**src/rtl/seq_control_unit_if.sv**
```systemverilog
// Decode/sequencer bundle between the IF/ID register and the control unit.
// The slave side is the control unit; the master side feeds opcodes and consumes controls.
interface seq_control_unit_if #(
   parameter int OPCODE_W = 8,
   parameter int PC_W     = 32,
   parameter int MEM_W    = 16
);
   localparam int PC_WORDS = PC_W / MEM_W;
   localparam int SEL_W    = (PC_WORDS > 1) ? $clog2(PC_WORDS) : 1;

   logic [OPCODE_W-1:0] opcode;
   logic                opcode_valid;
   logic                int_req;
   logic                wb;
   logic                alu;
   logic                imm;
   logic [2:0]          alu_ops;
   logic                mr;
   logic                mw;
   logic                jmp;
   logic [1:0]          flag_sel;
   logic                io_rd;
   logic                io_wr;
   logic                is_stack_op;
   logic                stack_op;
   logic                stack_pc;
   logic                stack_flags;
   logic [SEL_W-1:0]    pc_word_sel;
   logic                load_vector;
   logic                int_ack;
   logic                stall;
   logic                illegal;

   modport master (
      output opcode, opcode_valid, int_req,
      input  wb, alu, imm, alu_ops, mr, mw, jmp, flag_sel,
      input  io_rd, io_wr, is_stack_op, stack_op, stack_pc,
      input  stack_flags, pc_word_sel, load_vector, int_ack,
      input  stall, illegal
   );

   modport slave (
      input  opcode, opcode_valid, int_req,
      output wb, alu, imm, alu_ops, mr, mw, jmp, flag_sel,
      output io_rd, io_wr, is_stack_op, stack_op, stack_pc,
      output stack_flags, pc_word_sel, load_vector, int_ack,
      output stall, illegal
   );
endinterface

```
**src/rtl/seq_control_unit.sv**
```systemverilog
// Decode-stage control unit with a micro-step sequencer for
// interrupt entry, CALL, RET and RTI stack transfers.
module seq_control_unit #(
   parameter int OPCODE_W = 8,
   parameter int PC_W     = 32,
   parameter int MEM_W    = 16
) (
   input logic               clk,
   input logic               rst_n,
   seq_control_unit_if.slave bus
);
   localparam int PC_WORDS = PC_W / MEM_W;
   localparam int SEL_W    = (PC_WORDS > 1) ? $clog2(PC_WORDS) : 1;
   localparam logic [SEL_W-1:0] LAST = SEL_W'(PC_WORDS - 1);

   typedef enum logic [2:0] {
      IDLE, CALL_PC, INT_PC, INT_FLG, INT_VEC, RET_PC, RTI_FLG
   } state_t;

   state_t           state, state_nxt;
   logic [SEL_W-1:0] word_cnt, word_cnt_nxt;
   logic             int_pend, int_pend_nxt;
   logic             pend_now, last_word, hi_zero;
   logic             pc_state;
   logic [1:0]       cls;
   logic [2:0]       grp, fn;

   assign cls       = bus.opcode[7:6];
   assign grp       = bus.opcode[5:3];
   assign fn        = bus.opcode[2:0];
   assign hi_zero   = (bus.opcode >> 8) == '0;
   assign pend_now  = int_pend | bus.int_req;
   assign last_word = word_cnt == LAST;
   assign pc_state  = (state == CALL_PC) || (state == INT_PC) ||
                      (state == RET_PC);

   always_ff @(posedge clk or negedge rst_n) begin
      if (!rst_n) begin
         state    <= IDLE;
         word_cnt <= '0;
         int_pend <= 1'b0;
      end else begin
         state    <= state_nxt;
         word_cnt <= word_cnt_nxt;
         int_pend <= int_pend_nxt;
      end
   end

   always_comb begin
      state_nxt       = state;
      bus.wb          = 1'b0;
      bus.alu         = 1'b0;
      bus.imm         = 1'b0;
      bus.alu_ops     = 3'd0;
      bus.mr          = 1'b0;
      bus.mw          = 1'b0;
      bus.jmp         = 1'b0;
      bus.flag_sel    = 2'd0;
      bus.io_rd       = 1'b0;
      bus.io_wr       = 1'b0;
      bus.is_stack_op = 1'b0;
      bus.stack_op    = 1'b0;
      bus.stack_pc    = 1'b0;
      bus.stack_flags = 1'b0;
      bus.pc_word_sel = '0;
      bus.load_vector = 1'b0;
      bus.int_ack     = 1'b0;
      bus.illegal     = 1'b0;
      unique case (state)
         IDLE: begin
            // rst_n gate keeps every output low while reset is held
            if (bus.opcode_valid && rst_n) begin
               if (!hi_zero) begin
                  bus.illegal = 1'b1;
               end else begin
                  unique case (1'b1)
                     (grp == 3'b000): begin
                        bus.alu     = 1'b1;
                        bus.wb      = 1'b1;
                        bus.alu_ops = fn;
                        bus.imm     = (cls == 2'b01);
                     end
                     (grp == 3'b001): begin
                        bus.mr = 1'b1;
                        bus.wb = 1'b1;
                     end
                     (grp == 3'b010): bus.mw = 1'b1;
                     (grp == 3'b011): begin
                        bus.jmp      = 1'b1;
                        bus.flag_sel = fn[1:0];
                     end
                     (grp == 3'b100 && cls == 2'b00): bus.wb = 1'b1;
                     (grp == 3'b101): begin
                        bus.io_rd = ~fn[0];
                        bus.wb    = ~fn[0];
                        bus.io_wr = fn[0];
                     end
                     (grp == 3'b111): begin
                        bus.is_stack_op = 1'b1;
                        bus.stack_op    = fn[0];
                        bus.mr          = fn[0];
                        bus.wb          = fn[0];
                        bus.mw          = ~fn[0];
                     end
                     (grp == 3'b110 && cls == 2'b10): state_nxt = CALL_PC;
                     (grp == 3'b110 && cls == 2'b11):
                        state_nxt = fn[0] ? RTI_FLG : RET_PC;
                     default: bus.illegal = 1'b1;
                  endcase
               end
               if (state_nxt == IDLE && pend_now) state_nxt = INT_PC;
            end
         end
         CALL_PC, INT_PC: begin
            bus.mw          = 1'b1;
            bus.is_stack_op = 1'b1;
            bus.stack_pc    = 1'b1;
            bus.pc_word_sel = LAST - word_cnt;
            bus.int_ack     = (state == INT_PC) && (word_cnt == '0);
            if (last_word) begin
               if (state == INT_PC) begin
                  state_nxt = INT_FLG;
               end else begin
                  bus.jmp   = 1'b1;
                  state_nxt = pend_now ? INT_PC : IDLE;
               end
            end
         end
         INT_FLG: begin
            bus.mw          = 1'b1;
            bus.is_stack_op = 1'b1;
            bus.stack_flags = 1'b1;
            state_nxt       = INT_VEC;
         end
         INT_VEC: begin
            bus.load_vector = 1'b1;
            state_nxt       = pend_now ? INT_PC : IDLE;
         end
         RTI_FLG: begin
            bus.mr          = 1'b1;
            bus.is_stack_op = 1'b1;
            bus.stack_op    = 1'b1;
            bus.stack_flags = 1'b1;
            state_nxt       = RET_PC;
         end
         RET_PC: begin
            bus.mr          = 1'b1;
            bus.is_stack_op = 1'b1;
            bus.stack_op    = 1'b1;
            bus.stack_pc    = 1'b1;
            bus.pc_word_sel = word_cnt;
            if (last_word) begin
               bus.jmp   = 1'b1;
               state_nxt = pend_now ? INT_PC : IDLE;
            end
         end
         default: state_nxt = IDLE;
      endcase
      bus.stall = rst_n && (state_nxt != IDLE);
   end

   always_comb begin
      word_cnt_nxt = '0;
      if (pc_state && state_nxt == state) word_cnt_nxt = word_cnt + 1'b1;
      // the request that starts INT_PC is consumed on entry
      int_pend_nxt = pend_now;
      if (state_nxt == INT_PC && state != INT_PC) int_pend_nxt = 1'b0;
   end
endmodule
```
**src/flat_wrapper.sv**
```systemverilog
// flat-port wrapper written by rule: the top's interface ports become plain ports
module seq_control_unit_flat 
#(
   parameter int OPCODE_W = 8,
   parameter int PC_W     = 32,
   parameter int MEM_W    = 16
)
  (clk, rst_n, bus_opcode, bus_opcode_valid, bus_int_req, bus_wb, bus_alu, bus_imm, bus_alu_ops, bus_mr, bus_mw, bus_jmp, bus_flag_sel, bus_io_rd, bus_io_wr, bus_is_stack_op, bus_stack_op, bus_stack_pc, bus_stack_flags, bus_pc_word_sel, bus_load_vector, bus_int_ack, bus_stall, bus_illegal);
  seq_control_unit_if #(.OPCODE_W(OPCODE_W), .PC_W(PC_W), .MEM_W(MEM_W)) bus_i ();
  input logic clk;
  input logic rst_n;
  input wire logic [$bits(bus_i.opcode)-1:0] bus_opcode;
  input wire logic [$bits(bus_i.opcode_valid)-1:0] bus_opcode_valid;
  input wire logic [$bits(bus_i.int_req)-1:0] bus_int_req;
  output wire logic [$bits(bus_i.wb)-1:0] bus_wb;
  output wire logic [$bits(bus_i.alu)-1:0] bus_alu;
  output wire logic [$bits(bus_i.imm)-1:0] bus_imm;
  output wire logic [$bits(bus_i.alu_ops)-1:0] bus_alu_ops;
  output wire logic [$bits(bus_i.mr)-1:0] bus_mr;
  output wire logic [$bits(bus_i.mw)-1:0] bus_mw;
  output wire logic [$bits(bus_i.jmp)-1:0] bus_jmp;
  output wire logic [$bits(bus_i.flag_sel)-1:0] bus_flag_sel;
  output wire logic [$bits(bus_i.io_rd)-1:0] bus_io_rd;
  output wire logic [$bits(bus_i.io_wr)-1:0] bus_io_wr;
  output wire logic [$bits(bus_i.is_stack_op)-1:0] bus_is_stack_op;
  output wire logic [$bits(bus_i.stack_op)-1:0] bus_stack_op;
  output wire logic [$bits(bus_i.stack_pc)-1:0] bus_stack_pc;
  output wire logic [$bits(bus_i.stack_flags)-1:0] bus_stack_flags;
  output wire logic [$bits(bus_i.pc_word_sel)-1:0] bus_pc_word_sel;
  output wire logic [$bits(bus_i.load_vector)-1:0] bus_load_vector;
  output wire logic [$bits(bus_i.int_ack)-1:0] bus_int_ack;
  output wire logic [$bits(bus_i.stall)-1:0] bus_stall;
  output wire logic [$bits(bus_i.illegal)-1:0] bus_illegal;
  assign bus_i.opcode = bus_opcode;
  assign bus_i.opcode_valid = bus_opcode_valid;
  assign bus_i.int_req = bus_int_req;
  assign bus_wb = bus_i.wb;
  assign bus_alu = bus_i.alu;
  assign bus_imm = bus_i.imm;
  assign bus_alu_ops = bus_i.alu_ops;
  assign bus_mr = bus_i.mr;
  assign bus_mw = bus_i.mw;
  assign bus_jmp = bus_i.jmp;
  assign bus_flag_sel = bus_i.flag_sel;
  assign bus_io_rd = bus_i.io_rd;
  assign bus_io_wr = bus_i.io_wr;
  assign bus_is_stack_op = bus_i.is_stack_op;
  assign bus_stack_op = bus_i.stack_op;
  assign bus_stack_pc = bus_i.stack_pc;
  assign bus_stack_flags = bus_i.stack_flags;
  assign bus_pc_word_sel = bus_i.pc_word_sel;
  assign bus_load_vector = bus_i.load_vector;
  assign bus_int_ack = bus_i.int_ack;
  assign bus_stall = bus_i.stall;
  assign bus_illegal = bus_i.illegal;
  seq_control_unit #(.OPCODE_W(OPCODE_W), .PC_W(PC_W), .MEM_W(MEM_W)) u_core (.clk(clk), .rst_n(rst_n), .bus(bus_i));
endmodule
```
**config.mk**
```make
export PLATFORM = asap7
export DESIGN_NAME = seq_control_unit_flat
export DESIGN_NICKNAME = d
export VERILOG_FILES = /design/src/rtl/seq_control_unit_if.sv /design/src/rtl/seq_control_unit.sv /design/src/flat_wrapper.sv
export SDC_FILE = /design/constraint.sdc
export NUM_CORES = 1
export LEC_CHECK = 0
export BUFFER_PORTS_ARGS = -buffer_cell BUFx2_ASAP7_75t_R
export CAP_MARGIN = 10
export CORE_ASPECT_RATIO = 0.8
export CORE_MARGIN = 1
export CORE_UTILIZATION = 35
export CORNER = WC
export DETAILED_ROUTE_END_ITERATION = 10
export PLACE_DENSITY = 0.64
export RECOVER_POWER = 100
export REMOVE_ABC_BUFFERS = 1
export SETUP_SLACK_MARGIN = 20.0
export SKIP_CTS_REPAIR_TIMING = 1
export SKIP_LAST_GASP = 1
export SYNTH_ARGS = -nofsm -noshare
export SYNTH_HDL_FRONTEND = slang
export SYNTH_SLANG_ARGS = --single-unit
```
**constraint.sdc**
```tcl
# times in ps, capacitances in fF
create_clock -name clk -period 540 [get_ports clk]
set_input_delay 162 -clock clk [delete_from_list [all_inputs] [get_ports clk]]
set_output_delay 162 -clock clk [all_outputs]
set_load 5 [all_outputs]
```
=== After elaboration in Yosys (flattened, before gate mapping) ===
Cells that the tools add are included.

* Memory bits (writable): 0
* Bits of input ports: 12
* Word-level logic and storage cells: 111
* Memories: 0
* Flip-flop bits (word level): 5
* Latch bits: 0
* Bits in read-only memories: 0
* Output and inout bits: 22

* Shift-type cells: 0
* $mul: 0
* Add/subtract/negate cells: 2
* Bitwise gates (word level): 3
* Mux-type cells: 60
* Magnitude comparators: 0
* Div/mod/pow operators: 0
* Eq/ne operators: 19
* Reduce and logical (&&, ||, !) cells: 24

{| class="wikitable"
|+ Operators by type and width
! operator !! count
|-
| $mux W1 || 34
|-
| $mux W3 || 10
|-
| $eq A3 B3 Y1 const B || 7
|-
| $pmux W3 S6 || 1
|-
| $eq A3 B2 Y1 const B || 5
|-
| $pmux W1 S2 || 7
|-
| $mux W2 || 5
|-
| $logic_and A1 B1 Y1 || 9
|-
| $logic_not A3 Y1 || 3
|-
| $reduce_or A3 Y1 || 3
|-
| $reduce_or A9 Y1 || 1
|-
| $eq A3 B1 Y1 const B || 2
|-
| $pmux W1 S3 || 2
|-
| $pmux W3 S2 || 1
|-
| $reduce_or A2 Y1 || 3
|-
| $reduce_or A5 Y1 || 1
|-
| $eq A2 B2 Y1 const B || 2
|-
| $eq A3 B3 Y1 || 1
|-
| $ne A3 B2 Y1 const B || 1
|-
| $reduce_bool A3 Y1 || 1
|-
| $eq A2 B1 Y1 const B || 1
|-
| $logic_not A2 Y1 || 1
|-
| $logic_or A1 B1 Y1 || 2
|-
| $not A1 Y1 || 2
|-
| other kinds (3) || 3
|}

=== Logic depth before layout (Yosys ltp) ===
Gate-level depths: netlist of run 1.

* Depth in word-level cells: 13
* Depth in mapped cells: 7
* Gate-level depth less buffers: 5

=== Least setup slack after synthesis of run 1 ===
OpenSTA, ideal clock, no wires.

* Path type: in2out
* Start point: in bus_opcode[5]
* End point: out bus_stall
* Cell stages on the path: 7
* Required time: 378.0 ps
* Data arrival time: 408.1 ps
* Buffers on the path: 2
* Path slack: -30.1 ps
* Cell sequence: BUFx6f INVx3 OA31x2 AO33x2 AO21x1 BUFx6f OA21x2

* Longest elaborated chain between the ends: 12
* Elaborated cells on any way between the ends: 13
* Those cells by class: 1 x eq/ne; 6 x mux; 6 x reduce/logical

{| class="wikitable"
|+ Ends and longest elaborated chain
! item !! line !! RTL
|-
| start: declaration || flat_wrapper.sv:12 || <nowiki>input wire logic [$bits(bus_i.opcode)-1:0] bus_opcode;</nowiki>
|-
| $eq A3 B3 Y1 * || seq_control_unit.sv:105, seq_control_unit.sv:106 ||
|-
| $logic_and A1 B1 Y1 (on tied branches) || seq_control_unit.sv:106, seq_control_unit.sv:105 ||
|-
| $pmux W3 S2 * || seq_control_unit.sv:76 || <nowiki>unique case (1'b1)</nowiki>
|-
| $mux W3 * || seq_control_unit.sv:72 || <nowiki>if (bus.opcode_valid && rst_n) begin</nowiki>
|-
| $mux W3 * || seq_control_unit.sv:69 || <nowiki>unique case (state)</nowiki>
|-
| $logic_not A3 Y1 || seq_control_unit.sv:111 || <nowiki>if (state_nxt == IDLE && pend_now) state_nxt = INT_PC;</nowiki>
|-
| $logic_and A1 B1 Y1 || seq_control_unit.sv:111 ||
|-
| $mux W3 * || seq_control_unit.sv:111 ||
|-
| $mux W3 * || seq_control_unit.sv:72 ||
|-
| $pmux W3 S6 * || seq_control_unit.sv:69 ||
|-
| net u_core.state_nxt[1] || seq_control_unit.sv:20 || <nowiki>state_t state, state_nxt;</nowiki>
|-
| $reduce_bool A3 Y1 * || seq_control_unit.sv:159 || <nowiki>bus.stall = rst_n && (state_nxt != IDLE);</nowiki>
|-
| $logic_and A1 B1 Y1 * || seq_control_unit.sv:159 ||
|-
| end: declaration || flat_wrapper.sv:32 || <nowiki>output wire logic [$bits(bus_i.stall)-1:0] bus_stall;</nowiki>
|}

Mark *: on every way through the listed nets, which the timed path passes. The rest lies on a longest branch. The select of a mux whose other input is x is not followed.

=== Worst setup path in the final report of run 1 ===
* Start point: in bus_opcode[7]
* End point: out bus_stall

* Longest elaborated chain between the ends: 12
* Elaborated cells on any way between the ends: 14
* Those cells by class: 2 x eq/ne; 6 x mux; 6 x reduce/logical

{| class="wikitable"
|+ Ends and longest elaborated chain
! item !! line
|-
| $eq A2 B2 Y1 (on tied branches) || seq_control_unit.sv:106, seq_control_unit.sv:105
|-
| $logic_and A1 B1 Y1 (on tied branches) || seq_control_unit.sv:106, seq_control_unit.sv:105
|-
| $pmux W3 S2 * || seq_control_unit.sv:76
|-
| $mux W3 * || seq_control_unit.sv:72
|-
| $mux W3 * || seq_control_unit.sv:69
|-
| $logic_not A3 Y1 || seq_control_unit.sv:111
|-
| $logic_and A1 B1 Y1 || seq_control_unit.sv:111
|-
| $mux W3 * || seq_control_unit.sv:111
|-
| $mux W3 * || seq_control_unit.sv:72
|-
| $pmux W3 S6 * || seq_control_unit.sv:69
|-
| $reduce_bool A3 Y1 * || seq_control_unit.sv:159
|-
| $logic_and A1 B1 Y1 * || seq_control_unit.sv:159
|}

Mark *: on every way between the ends. The rest lies on a longest branch, timed or not. The select of a mux whose other input is x is not followed.

==> results_dict.tcl, run 1 <==
set metrics [dict create \
    required_ps 378 \
    power_frac_comb 0.816 \
    max_stage_delay_ps 59 \
    die_y_um 6.96 \
    cts_buffer_depth 2 \
    wl_per_cell_um 1.45 \
    final_core_util 0.588 \
    grt.overflow.total 0 \
    drc 0 \
    setup-tns-final_ps -214 \
    clk_pin_slew_ps 18 \
    total_power_uw 140 \
    dieArea_um2 57.0 \
    switchingPower_uw 61.5 \
    violations "setup timing" \
    final_cells 199 \
    drv_slew 0 \
    path_buf_inv 2 \
    cpMaxStageDelayCell "AO33x2" \
    drt-total-wl_um 288 \
    die_w_um 8.19 \
    max-vdd-ir-drop_uv 2210 \
    clock_skew_ps 2.77 \
    place.detailed.hpwl_um 220 \
    cts.sinks 5 \
    arrival_ps 404 \
    pin_count 34 \
    final_common_cell "BUFx2" \
    ant_nets 0 \
    clkPwrFrac 0.064 \
    cp-start-kind "input pin" \
    antenna-diode-count 0 \
    status "complete, but fails checks" \
    vias 1167 \
    core_um2 29.9 \
    synth_cell_types 28 \
    portBuffers 33 \
    cts_tree "done" \
    endpoint_kind "output pin" \
    clk_latency_ps 51 \
    netlist_instances 97 \
    min_path_cells 1 \
    setup_viol 15 \
    slew_headroom 0.793 \
    synth-seq-cells 5 \
    p_per_area_nw_per_um2 7970 \
    routabilityCongestion 0.483 \
    synth_warnings 1 \
    layout_setup_ws_ps -26.3 \
    grt_pass1_vias 1081 \
    drive_above_1_share 0.650 \
    seq_area_frac_synth 0.176 \
    synth-main-ff-cell "DFFASRHQNx1" \
    syn_area_per_cell_um2 0.111 \
    worst_pin_slew_ps 66.3 \
    syn_area_um2 10.7 \
    track_usage 0.0576 \
    htreeDepth 1 \
    p_leak_nw 267 \
    rsz0062_at_grt "true" \
    seq_power_share 0.119 \
    vias_per_cell 5.86 \
    drt_pass1_iterations 2 \
    min_path_type "flop to flop" \
    fin_crit_sh 1.05 \
    ff2ff_path_depth 8 \
    crit_fanout 4 \
    max-cap-violations 0 \
    finalHoldViolCount 0 \
    critical-path-top-delay-family "compound AO/OA/AOI/OAI gates" \
    cts_buffers 3 \
    crit_path_cell_trace "BUFx4f > NAND2x2 > OA31x2 > AO33x2 > AO21x1 > OA21x2 > BUFx6f" \
    nNetsFinal 176 \
    initial_core_util 0.359 \
    nFillCells 168 \
    grt_max_degree 12 \
    timing_worst_setup_path_type "input pin to output pin" \
    grt_pass1_wl_um 441 \
    worstSetupPathDepth 7 \
    async_reset_ff_frac 1.00 \
    p_int_uw 78.4 \
    switching_share 0.439 \
    first_iter_violations 38 \
    post-place-cells 184 \
    fin_crit_ps 566 \
    area_growth_syn_to_layout_pct 63.6 \
    mostFrequentLayoutCells "BUFx2, BUFx3, AO21x1, AND2x2, BUFx4f" \
    rows 18 \
    fmax_ghz 1.77 \
    root_buffer "BUFx2" \
]
[per-layer routing]
| layer | wire (µm) | track usage | vias to the layer above | part of all wire |
|---|---|---|---|---|
| M1 | - | - | 464 | - |
| M2 | 102 | 0.132 | 604 | 0.35 |
| M3 | 141 | 0.106 | 73 | 0.49 |
| M4 | 23 | 0.0109 | 26 | 0.080 |
| M5 | 21 | 0.0357 | 0 | 0.073 |
| M6 | 0 | 0 | 0 | 0 |
| M7 | 0 | 0 | - | 0 |
[synthesized netlist by cell type (all sizes together) (2+ instances only)]
master	number	area, µm²
AO21	15	1.31
AND2	12	1.11
BUF	10	1.14
AND3	9	0.802
INV	8	0.408
NOR2	6	0.525
DFFASRHQN	5	1.90
OA21	5	0.510
AND4	4	0.467
NAND2	4	0.350
OR3	4	0.350
AO22	2	0.262
AOI21	2	0.233
OA211	2	0.233
[area by class of cell]
cell class              count  area, µm²  area share
inverters                   8      0.423      0.0240
clock buffers               4      0.292      0.0166
multi-input cells          73       7.67       0.436
flip-flops and latches      5       1.90       0.108
tie cells                   5      0.219      0.0124
repair buffers             68       6.04       0.343
well taps                  36       1.05      0.0597
[registers in the layout (all words and copies together) (netlist names)]
| name | flops |
|---|---|
| u_core.state | 3 |
| u_core.int_pend | 1 |
| u_core.last_word | 1 |
[worst paths after layout]
check	from	end	slack [ps]
worst max-delay path	bus_opcode[7]	bus_stall	-26
worst min register to register	u_core.int_pend	u_core.int_pend	89
max in group asynchronous	rst_n	u_core.state[1]	393
worst max register to register	u_core.state[0]	u_core.int_pend	144
worst min-delay path	u_core.int_pend	u_core.int_pend	89
min in group asynchronous	rst_n	u_core.last_word	130
[worst reg2reg max path, stage delays in order (launching register included)]
cell and delay, ps:
DFFASRHQNx1 90, BUFx6f 39, BUFx2 34, AO21x1 31, AO32x1 48, AO21x1 38
BUFx2 31, BUFx2 30, AOI22x1 21
[per-stage QoR]
stage               hold slack (ps)  instance area (µm²)  worst slack, ps
global route                   92.3                 17.6            -32.3
floorplan                      81.6                 9.78            -29.8
global placement               85.3                 15.1            -42.8
CTS                            87.2                 15.4            -50.6
finish                         89.0                 17.6            -26.3
detailed placement             87.7                 15.1            -49.5
[cells by family (layout without fill, tap and decap cells)]
| logic type | after synthesis | in the layout | share of synthesized area |
|---|---|---|---|
| AOI/OAI and AO/OA | 31 | 31 | 0.307 |
| xor gates and xnor gates | 1 | 1 | 0.0149 |
| buffers and inverters | 18 | 80 | 0.144 |
| DFF | 5 | 5 | 0.176 |
| other | 1 | 5 | 0.00407 |
| and+or+nand+nor | 41 | 41 | 0.354 |
[power groups by stage]
| stage | clock, mW | sequential (mW) | combinational [mW] |
|---|---|---|---|
| after floorplan | 0 | 0.0222 | 0.0621 |
| after global placement | 0 | 0.0179 | 0.0942 |
| after detailed placement | 0 | 0.0180 | 0.0951 |
| after CTS | 0.00911 | 0.0178 | 0.0950 |
| after global routing | 0.00955 | 0.0170 | 0.119 |
| final | 0.00903 | 0.0167 | 0.114 |
Note: power is estimated with default switching activity, not from simulation.
==> run 2: changes to the inputs <==
ABC_AREA = 1   (was unset)
PLACE_DENSITY = 0.63   (was 0.64)
==> run 2 against run 1 <==
The flow still finishes with violations (setup timing). Final cell count up 8.0%. Die area grew 5.4%. Synthesized area rose by 7.3%. Global-route usage is 0.12 points higher. Clock skew is 0.12 ps higher. Non-clock buffer count fell by 1. Setup slack worse by 20 ps.
==> results_dict.tcl, run 2 <==
set metrics [dict create \
    violations "setup timing" \
    endpoint_kind "output pin" \
    final_common_cell "BUFx2" \
    grt_pass1_vias 1162 \
    synth-seq-cells 5 \
    layout_setup_ws_ps -46.8 \
    drc 0 \
    routabilityCongestion 0.473 \
    min_path_type "flop to flop" \
    synth_top_area_share 0.164 \
    grt.overflow.total 0 \
    fin_crit_sh 1.09 \
    grt_max_degree 9 \
    grt_pass1_wl_um 460 \
    worst_pin_slew_ps 111 \
    pin_count 34 \
    track_usage 0.0588 \
    cp-start-kind "flop" \
    drv_slew 0 \
    nNetsFinal 192 \
    required_ps 378 \
    max-cap-violations 0 \
    synth_top_area_cell "DFFASRHQNx1" \
    htreeDepth 1 \
    root_buffer "BUFx2" \
    p_leak_nw 250 \
    setup_viol 16 \
    syn_area_per_cell_um2 0.105 \
    area_growth_syn_to_layout_pct 59.3 \
    drt-total-wl_um 287 \
    largest_register_ffs 3 \
    syn_area_um2 11.5 \
    rows 18 \
    timing_worst_setup_path_type "flop to output pin" \
    crit_path_start "u_core.state[0]" \
    first_iter_violations 16 \
    largest-register "u_core.state" \
    cts_buffers 3 \
    cts_buffer_depth 2 \
    total_power_uw 149 \
    status "complete, but fails checks" \
    initial_core_util 0.372 \
    vias 1170 \
    rsz0062_at_grt "true" \
    vias_per_cell 5.44 \
    portBuffers 33 \
    clk_latency_ps 52 \
    final_core_util 0.593 \
    setup-tns-final_ps -462 \
    core_um2 31.0 \
    p_per_area_nw_per_um2 8120 \
    clk_pin_slew_ps 19 \
    fmax_ghz 1.70 \
    async_reset_ff_frac 1.00 \
    hp-start "u_core.int_pend" \
    synth_cell_types 27 \
    mostFrequentLayoutCells "BUFx2, BUFx3, NOR2x1, INVx1, AND2x2" \
    arrival_ps 425 \
    synth_warnings 1 \
    synth_common_cells "INVx1, NOR2x1, AND2x2" \
    cts.sinks 5 \
    crit_fanout 8 \
    die_w_um 8.42 \
    slew_headroom 0.653 \
    wl_per_cell_um 1.33 \
    seq_area_frac_synth 0.164 \
    drive_above_1_share 0.531 \
    r2r_start "u_core.state[1]" \
    die_y_um 7.13 \
    nFillCells 182 \
    dieArea_um2 60.0 \
    cts_tree "done" \
    finalHoldViolCount 0 \
    synth_area_leaders "DFFASRHQNx1, NOR2x1, OAI21x1" \
    fin_crit_ps 587 \
    ant_nets 0 \
    antenna-diode-count 0 \
    clock_skew_ps 2.89 \
    max-vdd-ir-drop_uv 1730 \
    drt_pass1_iterations 2 \
    place.detailed.hpwl_um 244 \
    synth-main-ff-cell "DFFASRHQNx1" \
    netlist_instances 110 \
]
-- run 2: cell types whose count changed in the layout (fill, tap and decap cells not counted), sizes merged, moves of 2 or more --
cell	before	now
OA211	2	0
NOR3	0	2
AO22	2	0
AND2	12	9
NAND2	4	9
OA21	5	3
AOI21	2	7
OR3	4	2
OAI21	1	8
NOR2	6	17
INV	8	21
AND5	1	3
AND3	9	6
AO21	15	5
-- run 2: logic make-up after synthesis --
kind of cell / after synthesis / share of synthesized area
and+or+nand+nor: 53 / 0.455
buffers and inverters: 27 / 0.150
AOI/OAI and AO/OA: 24 / 0.226
DFF: 5 / 0.164
other: 1 / 0.00379
-- run 2: routing by layer --
metal / GRT usage / routed length (µm) / vias up / share of wire
M1: - / - / 489 / -
M2: 0.126 / 108 / 588 / 0.38
M3: 0.119 / 138 / 63 / 0.48
M4: 0.0184 / 20 / 30 / 0.070
M5: 0.0237 / 19 / 0 / 0.066
M6: 0 / 0 / 0 / 0
M7: 0 / 0 / - / 0
-- run 2: area by class of cell --
cell class                      instances  area [µm²]  area share
Sequential cell                         5        1.90       0.103
Tie cell                                5       0.219      0.0119
Inverter                               21        1.09      0.0595
Tap cell                               36        1.05      0.0571
Clock buffer                            4       0.292      0.0159
Multi-Input combinational cell         77        7.93       0.432
Timing Repair Buffer                   67        5.89       0.321
-- run 2: per-stage QoR --
step / hold WS, ps / cell area (µm²) / setup WS, ps / std cells
after floorplan: 97.1 / 11.0 / -11.0 / 108
after global placement: 101 / 16.8 / -45.0 / 208
after detailed placement: 102 / 16.8 / -48.3 / 208
after CTS: 103 / 17.1 / -50.1 / 212
after global routing: 110 / 18.4 / -57.3 / 215
final: 102 / 18.4 / -46.8 / 215
-- run 2: final timing paths --
path / end / slack (ps) / cells past startpoint
setup / recovery: bus_mw / -47 / 8
hold / removal: u_core.int_pend / 102 / 3
setup reg to reg: u_core.int_pend / 158 / 8
hold reg to reg: u_core.int_pend / 102 / 3
max in group asynchronous: u_core.state[2] / 394 / 2
min in group asynchronous: u_core.state[1] / 129 / 2
-- run 2: power by group --
group | internal [mW] | leakage, nW | switching, mW
clock | 0.00576 | 3.77 | 0.00346
sequential | 0.0141 | 11.7 | 0.00557
combinational | 0.0534 | 234 | 0.0667
-- run 2: critical path: stages, from the launching register on --
cell,delay (ps)
DFFASRHQNx1,123
NAND2x2,46
INVx3,15
AND3x4,47
INVx4,21
NOR2x2,16
AO21x1,33
OA21x2,38
BUFx6f,30
==> run 3: changes to the inputs <==
--- a/config.mk
+++ b/config.mk
@@ -6,5 +6,4 @@
 export NUM_CORES = 1
 export LEC_CHECK = 0
-export ABC_AREA = 1
 export BUFFER_PORTS_ARGS = -buffer_cell BUFx2_ASAP7_75t_R
 export CAP_MARGIN = 10
@@ -14,5 +13,5 @@
 export CORNER = WC
 export DETAILED_ROUTE_END_ITERATION = 10
-export PLACE_DENSITY = 0.63
+export PLACE_DENSITY = 0.64
 export RECOVER_POWER = 100
 export REMOVE_ABC_BUFFERS = 1
==> constraint.sdc (replaced) <==
# times in ps, capacitances in fF
create_clock -name clk -period 540 [get_ports clk]
set_input_delay 54 -clock clk [delete_from_list [all_inputs] [get_ports clk]]
set_output_delay 54 -clock clk [all_outputs]
set_load 5 [all_outputs]
==> run 3 against run 2 <==
The flow now finishes without violations. Critical path type unchanged. Sequential power barely moved. Critical endpoint is now bus_imm. Final cell count fell by 22%. Largest cell class unchanged. Highest routed layer unchanged. Clock power rose by 2%.
==> results_dict.tcl, run 3 (same netlist as run 1, synthesis figures left out) <==
set metrics [dict create \
    status "completed" \
    fin_crit_sh 0.947 \
    p_leak_nw 172 \
    timing_worst_setup_path_type "flop to output pin" \
    routabilityCongestion 0.459 \
    largest-register "u_core.state" \
    rows 18 \
    post-place-cells 161 \
    preCtsSetupSlack_ps 90.8 \
    drc 0 \
    place.detailed.hpwl_um 205 \
    r2r_start "u_core.state[1]" \
    rsz0062_at_grt "false" \
    grt_max_degree 16 \
    grt.overflow.total 0 \
    clock_skew_ps 2.22 \
    fmax_ghz 1.96 \
    root_buffer "BUFx2" \
    slew_headroom 0.643 \
    p_per_area_nw_per_um2 8230 \
    drt-total-wl_um 251 \
    ff2ff_path_depth 5 \
    track_usage 0.0544 \
    die_w_um 8.19 \
    pin_count 34 \
    drv_slew 0 \
    clk_pin_slew_ps 19 \
    routed.top_layer "M5" \
    cts_buffer_depth 2 \
    required_ps 486 \
    setup_viol 0 \
    fin_crit_ps 511 \
    cp-start-kind "flop" \
    dieArea_um2 57.0 \
    min_path_type "input pin to async pin" \
    timing.reg2reg.setup_slack_ps 171 \
    wl_m3_um 117 \
    wl_m4_um 25 \
    final_cells 168 \
    antenna-diode-count 0 \
    initial_core_util 0.359 \
    drt_pass1_iterations 3 \
    m2_length_um 84 \
    largest_register_ffs 3 \
    drive_above_1_share 0.538 \
    grt_pass1_vias 950 \
    finalHoldViolCount 0 \
    clk_latency_ps 52 \
    die_y_um 6.96 \
    setup-tns-final_ps 0 \
    max-vdd-ir-drop_uv 1840 \
    endpoint_kind "output pin" \
    htreeDepth 1 \
    cts_buffers 3 \
    ant_nets 0 \
    mostFrequentLayoutCells "BUFx2, AO21x1, AND2x2, AND3x1" \
    grt_pass1_wl_um 406 \
    area_growth_syn_to_layout_pct 28.1 \
    arrival_ps 457 \
    nNetsFinal 145 \
    portBuffers 33 \
    vias 1000 \
    layout_setup_ws_ps 28.8 \
    final_common_cell "BUFx2" \
    core_um2 29.9 \
    first_iter_violations 45 \
    wl_per_cell_um 1.49 \
    crit_fanout 10 \
    cts_tree "done" \
    worst_pin_slew_ps 114 \
    cts.sinks 5 \
    vias_per_cell 5.95 \
    reg2reg_to "u_core.int_pend" \
    final_core_util 0.460 \
    max-cap-violations 0 \
]
run 3: area by class of cell:
class	instances	area, µm²
fillers	186	16.2
flip-flops and latches	5	1.90
clock buffers	4	0.292
repair buffers	37	2.70
inverters	8	0.408
tie cells	5	0.219
multi-input cells	73	7.20
well taps	36	1.05
run 3: metrics by stage:
stage	hold slack [ps]	total power, mW	instance area, µm²
finish	21.2	0.113	13.8
global route	19.3	0.118	13.8
CTS	-0.970	0.113	13.6
detailed placement	55.5	0.103	13.3
global placement	56.0	0.103	13.3
floorplan	25.8	0.0843	9.78
run 3: critical path, stage by stage, from the launching register on:
cell and delay (ps):
DFFASRHQNx1 130, AND4x2 71, AND2x2 51, AND3x1 63, AND3x2 48, BUFx2 41
run 3: worst max-delay path by stage:
stage                          from   endpoint  slack (ps)  cells past startpoint
floorplan           u_core.state[0]    bus_imm          95                      4
global placement    u_core.state[0]  bus_stall          96                      5
detailed placement  u_core.state[0]  bus_stall          91                      5
CTS                 u_core.state[0]    bus_imm          31                      5
global route        u_core.state[0]    bus_imm          19                      5
finish              u_core.state[0]    bus_imm          29                      5
run 3: layer usage:
layer	up-vias	global-route usage
M7	-	0
M6	0	0
M5	0	0.0357
M4	26	0.0204
M3	71	0.101
M2	501	0.113
M1	402	-
run 3: report_power, final:
part	total (mW)	internal (mW)	switching, mW
combinational	0.0840	0.0379	0.0459
clock	0.00940	0.00577	0.00363
sequential	0.0199	0.0137	0.00620
